`src/rtl/apb_req.sv`:
```
// APB5 requester: accepts one command on a valid/ready channel, runs SETUP/ACCESS
// on the APB bus, and returns read data and error status on a response channel.
module apb_req #(
  parameter int unsigned TIMEOUT_CYCLES = 16,
  parameter int unsigned ERR_CNT_W      = 16
) (
  input  logic                 pclk,
  input  logic                 preset,
  // command channel
  input  logic                 cmd_valid,
  output logic                 cmd_ready,
  input  logic                 cmd_write,
  input  logic [31:0]          cmd_addr,
  input  logic [31:0]          cmd_wdata,
  input  logic [3:0]           cmd_strb,
  input  logic [2:0]           cmd_prot,
  // response channel
  output logic                 rsp_valid,
  input  logic                 rsp_ready,
  output logic [31:0]          rsp_rdata,
  output logic                 rsp_err,
  output logic                 rsp_timeout,
  output logic [ERR_CNT_W-1:0] err_count,
  // APB bus
  output logic                 psel,
  output logic                 penable,
  output logic [31:0]          paddr,
  output logic                 pwrite,
  output logic [31:0]          pwdata,
  output logic [3:0]           pstrb,
  output logic [2:0]           pprot,
  input  logic [31:0]          prdata,
  input  logic                 pready,
  input  logic                 pslverr
);

  localparam int unsigned WAIT_W = (TIMEOUT_CYCLES == 0) ? 1 : $clog2(TIMEOUT_CYCLES + 1);
  localparam logic [WAIT_W-1:0] WAIT_MAX = WAIT_W'(TIMEOUT_CYCLES);

  typedef enum logic [1:0] {
    S_IDLE,
    S_SETUP,
    S_ACCESS
  } state_t;

  state_t                r_state;
  state_t                w_state_nxt;
  logic [WAIT_W-1:0]     r_wait_cnt;
  logic [31:0]           r_paddr;
  logic                  r_pwrite;
  logic [31:0]           r_pwdata;
  logic [3:0]            r_pstrb;
  logic [2:0]            r_pprot;
  logic                  r_rsp_valid;
  logic [31:0]           r_rsp_rdata;
  logic                  r_rsp_err;
  logic                  r_rsp_timeout;
  logic [ERR_CNT_W-1:0]  r_err_count;

  logic w_accept;
  logic w_done;
  logic w_abort;
  logic w_finish;
  logic w_fin_err;
  logic w_timeout_hit;

  // The response slot must be empty or draining this cycle before a new command is taken.
  assign cmd_ready     = (r_state == S_IDLE) && !preset && (!r_rsp_valid || rsp_ready);
  assign w_accept      = cmd_valid && cmd_ready;
  assign w_timeout_hit = (TIMEOUT_CYCLES != 0) && (r_wait_cnt == WAIT_MAX);

  // NOTE: every signal written here gets a default first so no latch is inferred.
  always_comb begin
    w_state_nxt = r_state;
    w_done      = 1'b0;
    w_abort     = 1'b0;
    case (r_state)
      S_IDLE:   if (w_accept) w_state_nxt = S_SETUP;
      S_SETUP:  w_state_nxt = S_ACCESS;
      S_ACCESS: begin
        if (pready) begin
          w_done      = 1'b1;
          w_state_nxt = S_IDLE;
        end else if (w_timeout_hit) begin
          w_abort     = 1'b1;
          w_state_nxt = S_IDLE;
        end
      end
      default:  w_state_nxt = S_IDLE;
    endcase
  end

  assign w_finish  = w_done || w_abort;
  assign w_fin_err = w_abort || (w_done && pslverr);

  // NOTE: sequential state uses non-blocking assignments so all registers update together.
  always_ff @(posedge pclk or posedge preset) begin
    if (preset) r_state <= S_IDLE;
    else        r_state <= w_state_nxt;
  end

  always_ff @(posedge pclk or posedge preset) begin
    if (preset) begin
      r_paddr  <= '0;
      r_pwrite <= 1'b0;
      r_pwdata <= '0;
      r_pstrb  <= '0;
      r_pprot  <= '0;
    end else if (w_accept) begin
      r_paddr  <= cmd_addr;
      r_pwrite <= cmd_write;
      r_pwdata <= cmd_wdata;
      r_pstrb  <= cmd_write ? cmd_strb : 4'b0000;
      r_pprot  <= cmd_prot;
    end
  end

  always_ff @(posedge pclk or posedge preset) begin
    if (preset) begin
      r_wait_cnt <= '0;
    end else if (w_accept) begin
      r_wait_cnt <= '0;
    end else if ((r_state == S_ACCESS) && !pready && !w_timeout_hit) begin
      r_wait_cnt <= r_wait_cnt + WAIT_W'(1);
    end
  end

  always_ff @(posedge pclk or posedge preset) begin
    if (preset) begin
      r_rsp_valid   <= 1'b0;
      r_rsp_rdata   <= '0;
      r_rsp_err     <= 1'b0;
      r_rsp_timeout <= 1'b0;
    end else if (w_finish) begin
      r_rsp_valid   <= 1'b1;
      r_rsp_rdata   <= (w_abort || r_pwrite) ? 32'h0 : prdata;
      r_rsp_err     <= w_fin_err;
      r_rsp_timeout <= w_abort;
    end else if (r_rsp_valid && rsp_ready) begin
      r_rsp_valid   <= 1'b0;
    end
  end

  always_ff @(posedge pclk or posedge preset) begin
    if (preset) begin
      r_err_count <= '0;
    end else if (w_finish && w_fin_err && (r_err_count != '1)) begin
      r_err_count <= r_err_count + ERR_CNT_W'(1);
    end
  end

  assign psel        = (r_state != S_IDLE);
  assign penable     = (r_state == S_ACCESS);
  assign paddr       = r_paddr;
  assign pwrite      = r_pwrite;
  assign pwdata      = r_pwdata;
  assign pstrb       = r_pstrb;
  assign pprot       = r_pprot;
  assign rsp_valid   = r_rsp_valid;
  assign rsp_rdata   = r_rsp_rdata;
  assign rsp_err     = r_rsp_err;
  assign rsp_timeout = r_rsp_timeout;
  assign err_count   = r_err_count;

endmodule

```
`config.mk`:
```
export PLATFORM = ihp-sg13g2
export DESIGN_NAME = apb_req
export DESIGN_NICKNAME = d
export VERILOG_FILES = /design/src/rtl/apb_req.sv
export SDC_FILE = /design/constraint.sdc
export NUM_CORES = 1
export LEC_CHECK = 0
export ABC_CLOCK_PERIOD_IN_PS = 7500
export BUFFER_PORTS_ARGS = -buffer_cell sg13g2_buf_2
export CORE_MARGIN = 20
export CORE_UTILIZATION = 40
export DETAILED_ROUTE_END_ITERATION = 10
export PLACE_DENSITY = 0.69
export SLEW_MARGIN = 20
export SYNTH_ARGS = -nofsm -noshare
export SYNTH_HDL_FRONTEND = slang
export SYNTH_SLANG_ARGS = --single-unit
```
`constraint.sdc`:
```
create_clock -name pclk -period 7.5 [get_ports pclk]
set_input_delay 0.75 -clock pclk [delete_from_list [all_inputs] [get_ports pclk]]
set_output_delay 0.75 -clock pclk [all_outputs]
set_load 0.1 [all_outputs]
```
==> results of run 1 <==
## cells in the mapped netlist
master    instances  area [um2]
nor3_1            1        9.07
buf_2             5        45.4
xnor2_1          12         174
dfrbpq_1        130        6370
or2_1             1        9.07
and2_1            5        45.4
a21o_1            1        12.7
nor2_1            7        50.8
buf_1            11        79.8
nor2b_2           1        12.7
nand2b_1          2        18.1
o21ai_1          10        90.7
inv_1            44         240
nand2_2           1        10.9
a21oi_1           3        27.2
and3_2            1        12.7
mux2_1           72        1310
nand4_1           3        32.7
a22oi_1          32         347
nand2_1           9        65.3
a221oi_1          1        14.5
nand3_1          13         118
and4_1            4        58.1
buf_4             1        14.5
nor2b_1           1        9.07
nor3_2            2        32.7
xor2_1            4        58.1
## flip-flops by register name, indices dropped and copies added (netlist names)
| register | cells |
|---|---|
| rsp_valid | 1 |
| rsp_timeout | 1 |
| rsp_err | 1 |
| pwdata | 32 |
| r_wait_cnt | 5 |
| err_count | 16 |
| rsp_rdata | 32 |
| pprot | 3 |
| pstrb | 4 |
| paddr | 32 |
| pwrite | 1 |
| r_state | 2 |
## per-stage QoR
step           utilization  total power [mW]  instances  area, um2
4_1_cts              0.585              3.37        689      13100
2_1_floorplan            -              2.23        377       9260
3_5_place_dp         0.517              2.49        638      11600
6_report             0.585              3.36        689      13100
3_3_place_gp         0.517              2.48        638      11600
5_1_grt              0.585              3.46        689      13100
## logic make-up (layout without fill, tap and decap cells)
kind of cell	Yosys count	after routing
buffers and inverters	61	373
and+or+nand+nor	51	51
AOI/OAI and AO/OA	47	47
muxes	72	72
DFF	130	130
xor gates and xnor gates	16	16
## cell type report
cell class              count  area, um2
fillers                  1117       9280
multi-input cells         186       2520
clock inverters             2       10.9
inverters                  44        240
clock buffers              49       1500
flip-flops and latches    130       6370
repair buffers            278       2440
## power by group through the flow
stage | combinational, mW | clock (mW) | sequential (mW)
4_1_cts | 1.16 | 0.890 | 1.33
5_1_grt | 1.18 | 0.925 | 1.35
2_1_floorplan | 0.156 | 0 | 2.08
3_3_place_gp | 1.15 | 0 | 1.33
3_5_place_dp | 1.16 | 0 | 1.33
6_report | 1.15 | 0.880 | 1.33
## critical path, stage by stage
cell     delay [ns]
buf_2          0.06
nor2b_1        0.04
nor3_2         0.11
buf_2          0.25
## final timing paths
kind                                from  slack [ns]       endpoint  cells after the start
hold / removal              err_count[2]        0.30   err_count[2]                      1
setup / recovery               rsp_ready        5.54      cmd_ready                      4
min in group asynchronous         preset        0.70       paddr[3]                      2
hold reg to reg             err_count[2]        0.30   err_count[2]                      1
setup reg to reg           r_wait_cnt[2]        5.87  rsp_rdata[16]                      8
max in group asynchronous         preset        5.61  rsp_rdata[18]                      8
## routing by layer
layer,up-vias,track usage,part of all wire
Metal1,2028,-,-
Metal2,1690,0.186,0.53
Metal3,23,0.126,0.47
Metal4,0,0,0.0053
Metal5,-,0,0
==> impl_results.md, run 1 <==
* Status: complete, but fails checks
* Failing checks: max-fanout violations
* Grt ovf at 0
* Clock Sinks at 130
* Final Hold Fails at 0
* Reg clk slew, reported paths at about 0.020 ns
* Int Pwr at 2.11 mW
* Setup Skew at about 0.0087 ns
* Die area at 36900 um2
* Worst slew pin tran at 0.432 ns
* Power per cell area at about 260 nW/um2
* Clock power share at 0.262
* Later-pin clock latency in the skew report at 0.36 ns
* Pleak at 695 nW
* Starting Density at 0.414
* Min-Delay Path Class: reg2reg
* DR WL/cell at ~30 um
* Most frequent cells in the layout: 235 x buf_2, 130 x dfrbpq_1, 72 x mux2_1
* Initial DRT Pass Iterations at 4
* Global-route wire length before repair at approximately 31000 um
* Rows at 39
* Setup crit end kind: primary output
* Root Driver: buf_8
* Logic gate share of total power at 0.342
* Routed wl Metal3 at between 9000 and 10000 um
* RSZ-0062 raised after global routing: false
* CP Max Fanout at 2
* GRT Overall Usage at 0.0764
* Layout cell share with drive strength beyond 1 at 0.419
* Max Clock Freq at 511 MHz
* Post-synth cell types at 27
* Max-slew violations at 0
* Post-synthesis mux area share at 0.141
* Largest net degree at the start of global routing at 17
* WS Path Type: in2out
* CP startpoint kind: input pin
* Antenna Nets Post-Route at 0
* Cells after synthesis at approximately 380
* Cell Area, Synth at roughly 9000 um2
* Vias post-DR at between 3000 and 4000
* Clock buffer depth at 3
* Mean Syn Cell Area at about 25 um2
* Pre-CTS WS at between 5 and 6 ns
* Tmin final at approximately 2.0 ns
* CTS tree: done
* Sequential power share at 0.396
* Pins over their fanout limit at 1
* CP required at approximately 6.8 ns
* Critical Path AT at between 1 and 1.5 ns
* Vias in the first global route at around 4200
* DP Wirelength at 17200 um
* Tapcells at 0
* I/O Buffers at 235
* Yosys warning total at 1
* TritonCTS buffer count at 49
* Wl on Metal2 at roughly 11000 um
* NetSw at 1.25 mW
* Post-CTS setup buffer count at 0
* Setup ws final at 5.54 ns
* Sw Share at 0.372
* Final net count at about 800
* CTS Hold Bufs at 0
* VDD IR-drop max at roughly 6 mV
* Top Ports at between 200 and 250
* Layout area overhead at 41.2%
* Core area at ~22000 um2
* # H-tree levels at 5
* Die Span X at 192 um
* Total length of routed wires at around 21000 um
* Seq/Total Area, Yosys at 0.688
* Maxcap violations at 0
* XOR/XNOR share of the synthesized area at 0.0251
* Drc violations at 0
* Metal4 wire len at between 100 and 150 um
* GP Congestion at roughly 0.59
* Die Y at about 190 um
* Mapped Nets at between 400 and 500
* Initial drt markers at roughly 120
* Setup TNS at 0 ns
* Commonest non-fill, non-tap cell in the layout: buf_2
* FF+latch count, synth at 130
* Post-synthesis compound-gate area fraction at 0.0531
* CTS resizes at 0
* Relative slew slack at 0.828
* Antenna violations before repair at 0
* Post-synthesis simple-gate area fraction at 0.0523
* Post-route clock period utilization at 0.261
* Largest family of logic cells by synthesized area: multiplexers
* Vias per cell at about 5.4
* N_diodes at 0
* Hold WS at 0.296 ns
* Endpoints failing setup at 0
(Power assumes the default switching activity.)
==> inputs of run 2 (changes only) <==
ABC_AREA = 1   (was not set)
ABC_CLOCK_PERIOD_IN_PS = 1750   (was 7500)
PLACE_DENSITY = 0.71   (was 0.69)
clock period = 1.75 ns   (was 7.5 ns; I/O delays follow)
==> run 2 against run 1 <==
Against the previous run: the flow still finishes with violations (max-fanout violations); critical path depth rose by 7; clock skew shrank 0.0047 ns; via count is 32% higher; final area grew 18%; critical endpoint is now err_count[12]; highest routed layer is now Metal5.
==> impl_results.md, run 2 <==
* Status: complete, but fails checks
* Failing checks: max-fanout violations
* Post-synth top flop: dfrbpq_1
* Post-route clock period utilization at 0.929
* FILL cells at 1038
* Core area at between 20000 and 25000 um2
* Min-Delay Path Class: in2reg
* Drc violations at 0
* Power per cell area at between 900 and 1000 nW/um2
* Post-layout utilization of the core at 0.653
* Die Y at between 150 and 200 um
* Max Clock Freq at between 600 and 700 MHz
* Top Layer Used: Metal5
* Reg area at 6370 um2
* Area of the multi-input gates at 2960 um2
* Antenna violations before repair at 0
* TritonCTS buffer count at approximately 50
* RSZ-0062 raised after global routing: false
* Cell Area, Synth at 9850 um2
* Die Span X at between 150 and 200 um
* Rows at 40
* Clock buffer depth at 3
* Worst slew pin tran at about 0.28 ns
* Vias in the first global route at roughly 5200
* Global-route wire length before repair at 38300 um
* Total Power at roughly 15 mW
* I/O Buffers at roughly 240
* Setup ws final at approximately 0.12 ns
* Post-synth cell types at 22
* Synth top area share at 0.647
* Final net count at slightly above 1000
* Initial drt markers at 196
* Antenna Nets Post-Route at 0
* Total length of routed wires at about 27000 um
* Later-pin clock latency in the skew report at between 0.3 and 0.4 ns
* Largest net degree at the start of global routing at 17
* Seq/Total Area, Yosys at 0.647
* Pins over their fanout limit at 1
* # H-tree levels at 5
* Endpoints failing setup at 0
* Metal4 wire len at roughly 740 um
* Root Driver: buf_8
* Setup Skew at slightly below 0.004 ns
* Cell taking the most area after synthesis: dfrbpq_1
* N_diodes at 0
* VDD IR-drop max at 13.0 mV
* Tmin final at approximately 1.6 ns
* Top Ports at roughly 240
* Maxcap violations at 0
* Register-to-register setup slack at between 0.1 and 0.15 ns
* Max-slew violations at 0
* Routed wl Metal3 at about 11000 um
* Clock Sinks at 130
* WS Path Type: reg2reg
* GRT Overall Usage at 0.0877
* Setup crit end kind: flip-flop
* Mapped Nets at 579
* Die area at just under 40000 um2
* CP Max Fanout at 8
* Reg clk slew, reported paths at around 0.020 ns
* Vias post-DR at between 4000 and 5000
* FF+latch count, synth at 130
* Relative slew slack at 0.887
* Initial DRT Pass Iterations at 4
* Grt ovf at 0
* Mean Syn Cell Area at roughly 21 um2
* Pleak at about 680 nW
* Post-synth top cells: 130 x dfrbpq_1, 67 x mux2_1, 62 x inv_1, 48 x nand3_1, 42 x o21ai_1
* Wl on Metal2 at roughly 15000 um
* Vias per cell at ~5.5
* Most common cell in the netlist: dfrbpq_1
* GP Congestion at between 0.6 and 0.7
* Largest cells by area after synthesis: dfrbpq_1 65%, mux2_1 12%, nand3_1 4.4%
* DR WL/cell at 30.1 um
* Layout area overhead at 56.9%
* Critical Path AT at 1.88 ns
* Starting Density at 0.416
* Pre-CTS WS at around 0.075 ns
* CP required at roughly 2.0 ns
* Tapcells at 0
* CP startpoint kind: flip-flop
* DP Wirelength at approximately 19000 um
* Commonest non-fill, non-tap cell in the layout: buf_2
* Cells after synthesis at 469
* Final Hold Fails at 0
* CTS tree: done
* Most frequent cells in the layout: 245 x buf_2, 130 x dfrbpq_1, 98 x dlygate4sd3_1
* Layout cell share with drive strength beyond 1 at 0.366
* Yosys warning total at 1
-- run 2: timing repair --
item                                    CTS  global route
setup buffers                             0             0
endpoints found under the hold margin    84            14
hold buffers                             84            14
endpoints found under the setup margin    0             7
gates resized for setup                   0             2
-- run 2: kinds of logic after synthesis --
group,synth area share
flops,0.647
simple gates,0.118
buf+inv,0.0544
mux,0.123
compound gates,0.0468
xor+xnor,0.0103
-- run 2: power by group --
| group | internal [mW] | total (mW) | switching [mW] |
|---|---|---|---|
| Sequential | 5.36 | 5.75 | 0.389 |
| Combinational | 1.19 | 5.40 | 4.21 |
| Clock | 2.71 | 3.79 | 1.08 |
| Total | 9.26 | 14.9 | 5.68 |
-- run 2: per-stage QoR --
step,hold slack [ns],TNS [ns],cells,area [um2]
2_1_floorplan,0.263,-3.24,469,9880
3_3_place_gp,0.280,0,747,12300
3_5_place_dp,0.283,0,747,12300
4_1_cts,0.000185,0,882,15200
5_1_grt,0.000638,0,896,15400
6_report,0.0167,0,896,15400
-- run 2: critical path, cell delays in order (launching register included) --
cell and delay (ns):
dfrbpq_1 0.24, nand2_2 0.10, nor3_2 0.11, nand4_1 0.18
nor3_2 0.11, nand3_1 0.12, nor3_2 0.13, nand3_1 0.13
buf_2 0.14, buf_2 0.13, nand3_1 0.06, nand2_2 0.05
-- run 2: per-layer routing --
metal	GRT usage	vias up
Metal5	0	-
Metal4	0.00114	2
Metal1	-	2508
Metal3	0.134	101
Metal2	0.226	2313
-- run 2: final timing paths --
path                               startpoint       endpoint  cells after the start
worst max-delay path             err_count[0]  err_count[12]                     11
worst min-delay path            cmd_wdata[18]     pwdata[18]                      2
worst max register to register   err_count[0]  err_count[12]                     11
worst min register to register       pstrb[3]       pstrb[3]                      2
max in group asynchronous              preset      paddr[21]                      5
min in group asynchronous              preset     r_state[1]                      2
-- run 2: final cells by class --
| cell class | count | share of cell area |
|---|---|---|
| timing repair buffer | 398 | 0.275 |
| inverter | 63 | 0.0226 |
| clock buffer | 49 | 0.0974 |
| sequential | 130 | 0.412 |
| clock inverter | 2 | 0.000705 |
| multi-input combinational | 254 | 0.192 |
==> inputs of run 3 (changes only) <==
HOLD_SLACK_MARGIN = 0.12   (was not set)
==> run 3 against run 2 <==
Against the previous run: non-clock buffer count rose by 13; clock power barely moved; setup slack improved by 0.0058 ns; final area rose by 1.4%; the run still ends with max-fanout violations unresolved; highest routed layer is now Metal4; worst hold slack improved by 0.11 ns; global-route usage rose by 0.33 points; sequential share of layout area fell by 0.57 points; final cell count rose by 1.5%; largest cell class unchanged.
==> impl_results.md, run 3 (synthesis results as in run 2) <==
* Status: complete, but fails checks
* Failing checks: max-fanout violations
* R2R depth at 11
* Endpoints failing setup at 0
* Post-route clock period utilization at 0.926
* Worst setup endpoint: err_count[12]
* Rows at 40
* Vias post-DR at between 4000 and 5000
* Setup crit end kind: flip-flop
* RR Endpoint: err_count[12]
* Largest net degree at the start of global routing at 17
* Later-pin clock latency in the skew report at between 0.3 and 0.4 ns
* CP Max Fanout at 8
* GRT Overall Usage at 0.0910
* Reg area at ~6400 um2
* Initial drt markers at about 200
* Final Hold Fails at 0
* Pins over their fanout limit at 1
* Core area at between 20000 and 25000 um2
* Initial DRT Pass Iterations at 4
* Antenna violations before repair at 0
* DP Wirelength at 18700 um
* Setup crit start: err_count[0]
* Setup Skew at ~0.0054 ns
* Vias per cell at 5.45
* RSZ-0062 raised after global routing: false
* TritonCTS buffer count at 49
* Die Span X at 197 um
* Commonest non-fill, non-tap cell in the layout: buf_2
* DR WL/cell at approximately 30 um
* Grt ovf at 0
* Die Y at roughly 200 um
* Maxcap violations at 0
* Vias in the first global route at roughly 5300
* Reg clk slew, reported paths at 0.02 ns
* Max Clock Freq at approximately 620 MHz
* Hold WS at 0.130 ns
* Post-Layout Cell Count at 909
* Register-to-register setup slack at 0.13 ns
* Drc violations at 0
* Critical Path AT at approximately 1.9 ns
* Tmin final at 1.62 ns
* I/O Buffers at 235
* Most frequent cells in the layout: 245 x buf_2, 130 x dfrbpq_1, 111 x dlygate4sd3_1
* Worst slew pin tran at between 0.2 and 0.3 ns
* Die area at a little under 40000 um2
* CP startpoint kind: flip-flop
* VDD IR-drop max at 14.0 mV
* Clock Sinks at 130
* Dpl cells at between 700 and 800
* Pleak at 670 nW
* Final net count at 1019
* Relative slew slack at 0.886
* Power per cell area at about 960 nW/um2
* Global-route wire length before repair at 39600 um
* Area of the multi-input gates at just under 3000 um2
* Clock buffer depth at 3
* Starting Density at 0.416
* CTS tree: done
* GP Congestion at between 0.6 and 0.7
* Total length of routed wires at about 27000 um
* N_diodes at 0
* Min-Delay Path Class: in2reg
* CP required at 2.00 ns
* FILL cells at 1012
* Antenna Nets Post-Route at 0
* Layout area overhead at 59.1%
* # H-tree levels at 5
* Max-slew violations at 0
* Root Driver: buf_8
* RR Startpoint: err_count[0]
* WS Path Type: reg2reg
* Layout cell share with drive strength beyond 1 at 0.362
* Top Ports at about 240
* Tapcells at 0
==> run 3: changes by cell type in the layout (fill, tap and decap cells not counted), sizes merged <==
cell         before  now
dlygate4sd3      98  111
==> run 3: stage by stage <==
| stage | total power, mW | setup TNS [ns] | setup slack (ns) | area [um2] | util |
|---|---|---|---|---|---|
| 6_report | 15.0 | 0 | 0.130 | 15700 | 0.662 |
| 5_1_grt | 15.4 | 0 | 0.00129 | 15700 | 0.662 |
| 4_1_cts | 15.0 | 0 | 0.0586 | 15700 | 0.662 |
| 3_5_place_dp | 11.0 | 0 | 0.0746 | 12300 | 0.521 |
| 3_3_place_gp | 10.9 | 0 | 0.199 | 12300 | 0.521 |
| 2_1_floorplan | 9.79 | -3.24 | -0.240 | 9880 | - |
==> run 3: critical path: stages (launching register included) <==
cell      delay (ns)
dfrbpq_1        0.25
nand2_2         0.10
nor3_2          0.11
nand4_1         0.17
nor3_2          0.11
nand3_1         0.12
nor3_2          0.13
nand3_1         0.13
buf_2           0.14
buf_2           0.13
nand3_1         0.06
nand2_2         0.05
==> run 3: worst min-delay path by stage <==
stage	from	depth (start not counted)	end
4_1_cts	pslverr	3	err_count[15]
6_report	pslverr	3	err_count[15]
3_3_place_gp	r_wait_cnt[4]	1	r_wait_cnt[4]
3_5_place_dp	pstrb[3]	2	pstrb[3]
5_1_grt	pslverr	3	err_count[15]
2_1_floorplan	r_wait_cnt[4]	1	r_wait_cnt[4]
==> run 3: timing repair <==
action	4_1_cts	5_1_grt
endpoints found under the setup margin	0	11
endpoints found under the hold margin	107	0
hold buffers	111	0
setup buffers	0	0
resized for setup	0	3
==> run 3: layout make-up <==
| type | count | area share |
|---|---|---|
| sequential | 130 | 0.407 |
| timing repair buffer | 411 | 0.285 |
| multi-input combinational | 254 | 0.189 |
| clock buffer | 49 | 0.0960 |
| inverter | 63 | 0.0222 |
| clock inverter | 2 | 0.000695 |
==> run 3: metal layers <==
layer / GRT usage / vias to the layer above / wire (um)
Metal5: 0 / - / 0
Metal4: 0.000572 / 0 / 540
Metal3: 0.137 / 75 / 11300
Metal2: 0.238 / 2348 / 14700
Metal1: - / 2535 / -
==> run 3: report_power, final <==
part           switching [mW]  internal, mW
Clock                    1.08          2.71
Combinational            4.21          1.22
Sequential              0.378          5.36
